File: config.mk
export PLATFORM = ihp-sg13g2
export DESIGN_NAME = key_schedule_encryption
export DESIGN_NICKNAME = d
export VERILOG_FILES = /design/src/rtl/key_schedule_encryption.sv
export SDC_FILE = /design/constraint.sdc
export NUM_CORES = 1
export LEC_CHECK = 0
export ABC_AREA = 0
export BUFFER_PORTS_ARGS = -buffer_cell sg13g2_buf_2
export CAP_MARGIN = 15
export CELL_PAD_IN_SITES_DETAIL_PLACEMENT = 1
export CELL_PAD_IN_SITES_GLOBAL_PLACEMENT = 2
export CORE_MARGIN = 17
export CORE_UTILIZATION = 36
export CTS_BUF_LIST = sg13g2_buf_4
export CTS_CLUSTER_DIAMETER = 30
export CTS_CLUSTER_SIZE = 5
export DETAILED_ROUTE_END_ITERATION = 16
export PLACE_DENSITY_LB_ADDON = 0.1
export SYNTH_ARGS = -nofsm -noshare
export SYNTH_HDL_FRONTEND = slang
export SYNTH_SLANG_ARGS = --single-unit
File: constraint.sdc
create_clock -name clk -period 3.3 [get_ports clk]
set_clock_uncertainty 0.1 [all_clocks]
set_input_delay 0.66 -clock clk [delete_from_list [all_inputs] [get_ports clk]]
set_output_delay 0.66 -clock clk [all_outputs]
set_load 0.05 [all_outputs]
File: src/rtl/key_schedule_encryption.sv
// BORON encryption key schedule: loads an 80-bit master key and streams round keys 0..NROUNDS
// over valid/ready. Optional final key output is enabled by defining KEY_SCHED_FINAL_KEY_EN.
module key_schedule_encryption #(
  parameter int NROUNDS = 25
) (
  input  logic        clk,
  input  logic        rst,
  input  logic        start,
  input  logic [79:0] key_in,
  output logic        busy,
  output logic        rk_valid,
  input  logic        rk_ready,
  output logic [63:0] rk_data,
  output logic [4:0]  rk_index,
  output logic        done
`ifdef KEY_SCHED_FINAL_KEY_EN
  ,
  output logic [79:0] final_key
`endif
);

  typedef enum logic [1:0] {
    S_IDLE = 2'd0,
    S_RUN  = 2'd1,
    S_DONE = 2'd2
  } state_t;

  localparam logic [4:0] LAST_ROUND = 5'(NROUNDS);

  state_t      r_state;
  state_t      w_state_nxt;
  logic [79:0] r_key;
  logic [79:0] w_key_nxt;
  logic [4:0]  r_round;
  logic [4:0]  w_round_nxt;
  logic        r_busy;
  logic        w_busy_nxt;
  logic        r_rk_valid;
  logic        w_rk_valid_nxt;
  logic [63:0] r_rk_data;
  logic [63:0] w_rk_data_nxt;
  logic        r_done;
  logic        w_done_nxt;
  logic [79:0] w_key_upd;
  logic        w_hs;
`ifdef KEY_SCHED_FINAL_KEY_EN
  logic [79:0] r_final_key;
  logic [79:0] w_final_key_nxt;
`endif

  function automatic logic [3:0] s_box_encryption(input logic [3:0] x);
    logic [3:0] y;
    case (x)
      4'h0:    y = 4'hE;
      4'h1:    y = 4'h4;
      4'h2:    y = 4'hB;
      4'h3:    y = 4'h1;
      4'h4:    y = 4'h7;
      4'h5:    y = 4'h9;
      4'h6:    y = 4'hC;
      4'h7:    y = 4'hA;
      4'h8:    y = 4'hD;
      4'h9:    y = 4'h2;
      4'hA:    y = 4'h0;
      4'hB:    y = 4'hF;
      4'hC:    y = 4'h8;
      4'hD:    y = 4'h5;
      4'hE:    y = 4'h3;
      4'hF:    y = 4'h6;
      default: y = 4'h0;
    endcase
    return y;
  endfunction

  // Rotate left 13, substitute the low nibble, then mix the round counter into bits 63:59.
  function automatic logic [79:0] key_update(input logic [79:0] k, input logic [4:0] r);
    logic [79:0] t;
    t        = {k[66:0], k[79:67]};
    t[3:0]   = s_box_encryption(t[3:0]);
    t[63:59] = t[63:59] ^ r;
    return t;
  endfunction

  assign w_key_upd = key_update(r_key, r_round);
  assign w_hs      = r_rk_valid & rk_ready;

  // Next-state and next-register values; rk_ready only reaches register inputs.
  always_comb begin
    w_state_nxt    = r_state;
    w_key_nxt      = r_key;
    w_round_nxt    = r_round;
    w_busy_nxt     = r_busy;
    w_rk_valid_nxt = r_rk_valid;
    w_rk_data_nxt  = r_rk_data;
    w_done_nxt     = 1'b0;
`ifdef KEY_SCHED_FINAL_KEY_EN
    w_final_key_nxt = r_final_key;
`endif
    case (r_state)
      S_IDLE: begin
        if (start) begin
          w_state_nxt    = S_RUN;
          w_key_nxt      = key_in;
          w_round_nxt    = 5'd0;
          w_busy_nxt     = 1'b1;
          w_rk_valid_nxt = 1'b1;
          w_rk_data_nxt  = key_in[63:0];
`ifdef KEY_SCHED_FINAL_KEY_EN
          w_final_key_nxt = 80'd0;
`endif
        end else begin
          w_state_nxt = S_IDLE;
        end
      end
      S_RUN: begin
        if (w_hs && (r_round == LAST_ROUND)) begin
          w_state_nxt    = S_DONE;
          w_rk_valid_nxt = 1'b0;
          w_done_nxt     = 1'b1;
`ifdef KEY_SCHED_FINAL_KEY_EN
          w_final_key_nxt = r_key;
`endif
        end else if (w_hs) begin
          w_key_nxt     = w_key_upd;
          w_round_nxt   = r_round + 5'd1;
          w_rk_data_nxt = w_key_upd[63:0];
        end else begin
          w_state_nxt = S_RUN;
        end
      end
      S_DONE: begin
        // Return the visible outputs to their idle values.
        w_state_nxt   = S_IDLE;
        w_busy_nxt    = 1'b0;
        w_round_nxt   = 5'd0;
        w_rk_data_nxt = 64'd0;
      end
      default: begin
        w_state_nxt    = S_IDLE;
        w_busy_nxt     = 1'b0;
        w_rk_valid_nxt = 1'b0;
        w_round_nxt    = 5'd0;
        w_rk_data_nxt  = 64'd0;
      end
    endcase
  end

  // State register.
  always_ff @(posedge clk or posedge rst) begin
    if (rst) begin
      r_state <= S_IDLE;
    end else begin
      r_state <= w_state_nxt;
    end
  end

  // Key, round counter and registered outputs.
  always_ff @(posedge clk or posedge rst) begin
    if (rst) begin
      r_key      <= 80'd0;
      r_round    <= 5'd0;
      r_busy     <= 1'b0;
      r_rk_valid <= 1'b0;
      r_rk_data  <= 64'd0;
      r_done     <= 1'b0;
    end else begin
      r_key      <= w_key_nxt;
      r_round    <= w_round_nxt;
      r_busy     <= w_busy_nxt;
      r_rk_valid <= w_rk_valid_nxt;
      r_rk_data  <= w_rk_data_nxt;
      r_done     <= w_done_nxt;
    end
  end

`ifdef KEY_SCHED_FINAL_KEY_EN
  // Final key state captured on the last handshake, used to seed the decryption schedule.
  always_ff @(posedge clk or posedge rst) begin
    if (rst) begin
      r_final_key <= 80'd0;
    end else begin
      r_final_key <= w_final_key_nxt;
    end
  end

  assign final_key = r_final_key;
`endif

  assign busy     = r_busy;
  assign rk_valid = r_rk_valid;
  assign rk_data  = r_rk_data;
  assign rk_index = r_round;
  assign done     = r_done;

endmodule
==> impl_metrics.toml, run 1 <==
[power]
internal-power_w = 0.00538
power_frac_seq_pct = 50.6
p_leak_nw = 1370
p_sw_w = 0.00260
ir_drop_mv = 5.38
clock_power_share_pct = 13.1
combPwrFrac_pct = 36.2
powerDensity_mw_per_mm2 = 501
switching_share_pct = 32.6

[timing]
fanout_violations = 1
rsz0062_at_grt = "false"
fin_crit_ns = 2.03
finalSetupTns_ns = 0
drv_slew = 0
slew_headroom_pct = 83.7
fmax_ghz = 0.492
setup_violations = 0
worst_slack_ns = 1.27
worstMarginPinSlew_ns = 0.410
finalHoldViolations = 0
timing.final.crit_share_pct = 61.6

[floorplan]
pin_count = 156
dieHeight_um = 230
rows = 51
nWellTaps = 0
initial_core_util_pct = 36.7
fp.dieW_um = 230
die-area_mm2 = 0.0528
coreArea_mm2 = 0.0377

[detailed_routing]
first_pass_iters = 4
wl_per_cell_um = 36.6
drt_iter0_drc = 269
wl_um = 34300
ant_nets = 0
vias = 5741
vias_per_cell = 6.12
drc_errors = 0

[clock_network]
postCtsSetupRepairBufs = 0
clock-sinks = 154
h-tree-depth = 5
cts_resized = 0
cts_hold_buf = 0
cts_tree = "done"
clk_pin_slew_ns = 0.04
numCtsBuffers = 49
clkLatencyLatePin_ns = 0.40
cts_buffer_depth = 3
clockRootBuffer = "buf_4"

[grt]
track_usage_pct = 8.68
overflow = 0
grt_pass1_wl_um = 51200
grt_pass1_vias = 6648
grt_max_degree = 17
antenna_found_initial = 0

[critical_path]
crit_fanout = 8
reg2reg_depth = 8
slowest_delay_ns = 0.36
path_class = "register to register"
crit_arrival_ns = 2.20
cp-startpoint = "rk_index[2]"
slowest_stage = "a22oi_1"
worstReg2RegEnd = "rk_data[27]"
critPathCaptureType = "register"
start_kind = "register"
rr_startpoint = "rk_index[2]"
crit_chain = "nand3b_1 -> or2_1 -> a22oi_1 -> buf_1 -> buf_1 -> buf_1 -> nor2_1 -> nor3_2"
endpoint = "rk_data[27]"
cpMostUsedCell = "buf_1"
worstPathRequired_ns = 3.46
r2r_setup_slack_ns = 1.27

[outcome]
violations = "max-fanout violations"
run_status = "finished, violations left"

[synthesis]
synth_cell_type_count = 28
yosys.area.top_type = "dfrbpq_1"
ys_seq_elements = 154
netlist.area_leader.share_pct = 54.6
netlist_top_cells_count = "dfrbpq_1, mux2_1, nor2_1, o21ai_1, nand2_1"
syn_area_per_cell_um2 = 19.9
synth_ff_type = "dfrbpq_1"
synthCells = 694
synth.area.top_cells = "dfrbpq_1, mux2_1, nor2_1"
synth_warnings = 1
synth_most_common_cell = "dfrbpq_1"
ys_seq_area_share_pct = 54.6
synthesis.area_mm2 = 0.0138
synth_nets = 778

[final_layout]
area_delta_synth_final_pct = 15.5
drive_above_1_share_pct = 25.4
n_antenna_cell = 0
fin_nets = 1018

[placement]
io_buffers = 155
gp_congestion = 0.525
dp_hpwl_um = 27400
pre_cts_ws_ns = 0.950

[worst_hold_path]
min_path_type = "register to register"

[job]
maxCapViolations = 0
==> power by group through the flow <==
stage                     clock, W  sequential [W]  combinational, W
after global routing       0.00116         0.00413           0.00316
final                      0.00105         0.00404           0.00289
after detailed placement         0         0.00409           0.00293
after CTS                  0.00107         0.00407           0.00294
after floorplan                  0         0.00461           0.00157
after global placement           0         0.00407           0.00289
==> worst max-delay path, delay by kind of cell, from the launching register on <==
kind	cells	cell delay (ns)
buf+inv	3	0.57
compound gates	1	0.36
flops	1	0.28
simple gates	4	0.60
==> logic make-up after synthesis <==
kind of cell | after synthesis | share of synthesized area [%]
AND/OR/NAND/NOR | 256 | 16.4
multiplexers | 127 | 16.7
AO/OA/AOI/OAI | 85 | 6.19
XOR/XNOR | 8 | 0.841
flip-flops | 154 | 54.6
buffers and inverters | 64 | 5.20
==> worst min path at each step <==
stage / from / end / slack, ns / cells after the start
6_report: r_key[65] / r_key[65] / 0.19 / 2
5_1_grt: r_key[65] / r_key[65] / 0.22 / 2
4_1_cts: r_key[65] / r_key[65] / 0.19 / 2
3_5_place_dp: r_key[65] / r_key[65] / 0.17 / 2
3_3_place_gp: r_key[65] / r_key[65] / 0.17 / 2
2_1_floorplan: r_key[64] / r_key[64] / 0.16 / 2
==> routing by layer <==
layer	global-route usage, %	vias to the layer above	wire (um)
Metal1	-	2969	-
Metal2	21.0	2733	18000
Metal3	14.4	39	15900
Metal4	0	0	346
Metal5	0	-	0
==> metrics by stage <==
step	cells	hold WS [ns]	util [%]	instance area, um2	total power [W]
floorplan	694	0.162	-	13800	0.00618
global placement	883	0.172	40.4	15200	0.00696
detailed placement	883	0.175	40.4	15200	0.00702
CTS	938	0.187	42.3	15900	0.00807
global route	938	0.225	42.3	15900	0.00844
finish	938	0.189	42.3	15900	0.00799
==> registers in the layout (all words and copies together), names as in the netlist <==
signal    flops
rk_valid      1
done          1
r_state       2
busy          1
rk_data      64
rk_index      5
r_key        80
==> layout make-up <==
class                   instances  area, um2
clock inverters                 6       32.7
clock buffers                  49        711
multi-input cells             476       5540
repair buffers                245       2060
flip-flops and latches        154       7540
inverters                       8       47.2
fillers                      2529      21700
==> cell usage in the layout (no fill, tap or decap) <==
master	instances
a22oi_1	2
and3_1	2
o21ai_1	37
buf_2	156
buf_4	49
a221oi_1	3
xnor2_1	8
nand2b_1	2
nand3_1	1
and2_1	18
inv_1	12
buf_1	89
a21oi_1	26
dfrbpq_1	154
nor2b_1	4
a21o_1	16
nor3_1	31
a21oi_2	1
mux2_1	127
nand3b_1	2
nand2_1	34
inv_2	2
nor2_1	127
nor3_2	30
or3_1	1
nand4_1	2
or2_1	2
Power figures use the tool's default switching activity.
==> inputs of run 2 (changes only) <==
--- a/config.mk
+++ b/config.mk
@@ -5,13 +5,13 @@
 export SDC_FILE = /design/constraint.sdc
 export NUM_CORES = 1
 export LEC_CHECK = 0
-export ABC_AREA = 0
+export ABC_AREA = 1
 export BUFFER_PORTS_ARGS = -buffer_cell sg13g2_buf_2
 export CAP_MARGIN = 15
 export CELL_PAD_IN_SITES_DETAIL_PLACEMENT = 1
 export CELL_PAD_IN_SITES_GLOBAL_PLACEMENT = 2
 export CORE_MARGIN = 17
-export CORE_UTILIZATION = 36
+export CORE_UTILIZATION = 37
 export CTS_BUF_LIST = sg13g2_buf_4
 export CTS_CLUSTER_DIAMETER = 30
 export CTS_CLUSTER_SIZE = 5
==> constraint.sdc (replaced) <==
create_clock -name clk -period 2.11 [get_ports clk]
set_clock_uncertainty 0.1 [all_clocks]
set_input_delay 0.422 -clock clk [delete_from_list [all_inputs] [get_ports clk]]
set_output_delay 0.422 -clock clk [all_outputs]
set_load 0.05 [all_outputs]
==> impl_metrics.toml, run 2 <==
[synthesis]
syn_area_per_cell_um2 = 16.8
ys_seq_area_share_pct = 59.7
synth.area.top_cells = "dfrbpq_1, o21ai_1, inv_1"
synth_nets = 836
synth_warnings = 1
netlist_top_cells_count = "o21ai_1, dfrbpq_1, inv_1, nand2_1, nand2b_1"
synthesis.area_mm2 = 0.0126
synth_most_common_cell = "o21ai_1"
netlist.area_leader.share_pct = 59.7
synthCells = 752
yosys.area.top_type = "dfrbpq_1"
ys_seq_elements = 154
synth_cell_type_count = 22
synth_ff_type = "dfrbpq_1"

[floorplan]
dieHeight_um = 219
pin_count = 156
rows = 48
fp.dieW_um = 219
coreArea_mm2 = 0.0334
die-area_mm2 = 0.0479
initial_core_util_pct = 37.8
nWellTaps = 0

[power]
power_w = 0.0120
powerDensity_mw_per_mm2 = 801
p_leak_nw = 1140
ir_drop_mv = 6.06

[timing]
timing.final.crit_share_pct = 75.6
finalSetupTns_ns = 0
fmax_ghz = 0.627
finalHoldViolations = 0
drv_slew = 0
fanout_violations = 1
setup_violations = 0
slew_headroom_pct = 84.5
rsz0062_at_grt = "false"
fin_crit_ns = 1.60
worstMarginPinSlew_ns = 0.389

[final_layout]
drive_above_1_share_pct = 23.1
final_cell_mix = "o21ai_1, buf_2, dfrbpq_1, inv_1, nand2_1"
layout.filler_cells = 2349
fin_nets = 1094
regMostFlops = "r_key"
n_antenna_cell = 0
area_delta_synth_final_pct = 18.3
largest_reg_flops = 80
fin_area_mm2 = 0.0150

[placement]
dp_hpwl_um = 25900
gp_congestion = 0.540
dpl_cell_area_mm2 = 0.0142
io_buffers = 155

[clock_network]
clock-sinks = 154
postCtsSetupRepairBufs = 0
cts_resized = 0
cts_hold_buf = 0
cts_buffer_depth = 3
clk_pin_slew_ns = 0.04
numCtsBuffers = 49
clkLatencyLatePin_ns = 0.40
cts_tree = "done"
clockRootBuffer = "buf_4"
h-tree-depth = 5

[critical_path]
critPathCaptureType = "register"
crit_buf_inv = 2
critPathTopFamily = "compound AO/OA/AOI/OAI gates"
crit_chain = "nor2_2 -> a21oi_2 -> nand2_2 -> a21oi_1 -> buf_2 -> buf_1 -> o21ai_1"
path_class = "register to register"
worstPathRequired_ns = 2.28
slowest_stage = "a21oi_1"
slowest_delay_ns = 0.32
crit_fanout = 8
start_kind = "register"
crit_arrival_ns = 1.77

[detailed_routing]
first_pass_iters = 4
wl_um = 32000
drc_errors = 0
vias = 5863
vias_per_cell = 5.78
drt_iter0_drc = 224
wl_per_cell_um = 31.6
ant_nets = 0

[grt]
antenna_found_initial = 0
overflow = 0
track_usage_pct = 8.83
grt_max_degree = 17
grt_pass1_vias = 6604
grt_pass1_wl_um = 47600

[worst_hold_path]
min_path_type = "primary input to register"

[outcome]
violations = "max-fanout violations"
run_status = "finished, violations left"

[job]
maxCapViolations = 0
-- run 2: changes by cell type after synthesis, sizes merged, moves of 54 or more --
cell and change:
nor2 -120, nor3 -60, a22oi +54, mux2 -127, nand2b +57, inv +135, o21ai +129, nand2 +64
-- run 2: power by group --
group	switching [W]	total [W]	internal, W
combinational	0.00271	0.00411	0.00140
clock	0.000752	0.00161	0.000856
sequential	0.000509	0.00626	0.00576
total	0.00398	0.0120	0.00801
-- run 2: layer usage --
metal   GRT usage [%]  vias up  routed length, um
Metal5              0        -                  0
Metal4              0        0                248
Metal3           14.7       50              15000
Metal2           21.3     2739              16800
Metal1              -     3074                  -
-- run 2: worst paths after layout --
kind	startpoint	to	slack (ns)	depth (start not counted)
max	r_state[1]	r_key[56]	0.51	7
min	start	busy	0.14	3
max reg2reg	r_state[1]	r_key[56]	0.51	7
min reg2reg	r_key[65]	r_key[65]	0.20	2
max in group asynchronous	rst	rk_data[3]	1.07	5
min in group asynchronous	rst	r_key[23]	0.35	3
-- run 2: stage by stage --
| stage | hold WS (ns) | worst slack [ns] | cells | util (%) |
|---|---|---|---|---|
| 6_report | 0.142 | 0.515 | 1014 | 44.7 |
| 5_1_grt | 0.116 | 0.365 | 1014 | 44.7 |
| 4_1_cts | 0.127 | 0.508 | 1014 | 44.7 |
| 3_5_place_dp | 0.186 | 0.316 | 959 | 42.5 |
| 3_3_place_gp | 0.179 | 0.366 | 959 | 42.5 |
| 2_1_floorplan | 0.165 | 0.0425 | 752 | - |
-- run 2: worst register-to-register path, delay by kind of cell (launching register included) --
family	cells	stage delay [ns]
flip-flops	1	0.25
AND/OR/NAND/NOR	2	0.18
buffers and inverters	2	0.44
AO/OA/AOI/OAI	3	0.50
-- run 2: cells by family (layout without fill, tap and decap cells) --
group | Yosys count | count (layout) | share of synthesized area [%]
buffers and inverters | 188 | 450 | 11.0
XOR/XNOR | 2 | 2 | 0.230
AND/OR/NAND/NOR | 178 | 178 | 11.7
flip-flops | 154 | 154 | 59.7
AO/OA/AOI/OAI | 230 | 230 | 17.3
-- run 2: cell type report --
class | count | area [um2] | share of cell area [%]
flip-flops and latches | 154 | 7540 | 50.5
multi-input cells | 410 | 3700 | 24.7
repair buffers | 252 | 2180 | 14.6
inverters | 143 | 789 | 5.28
clock buffers | 49 | 711 | 4.76
clock inverters | 6 | 32.7 | 0.218
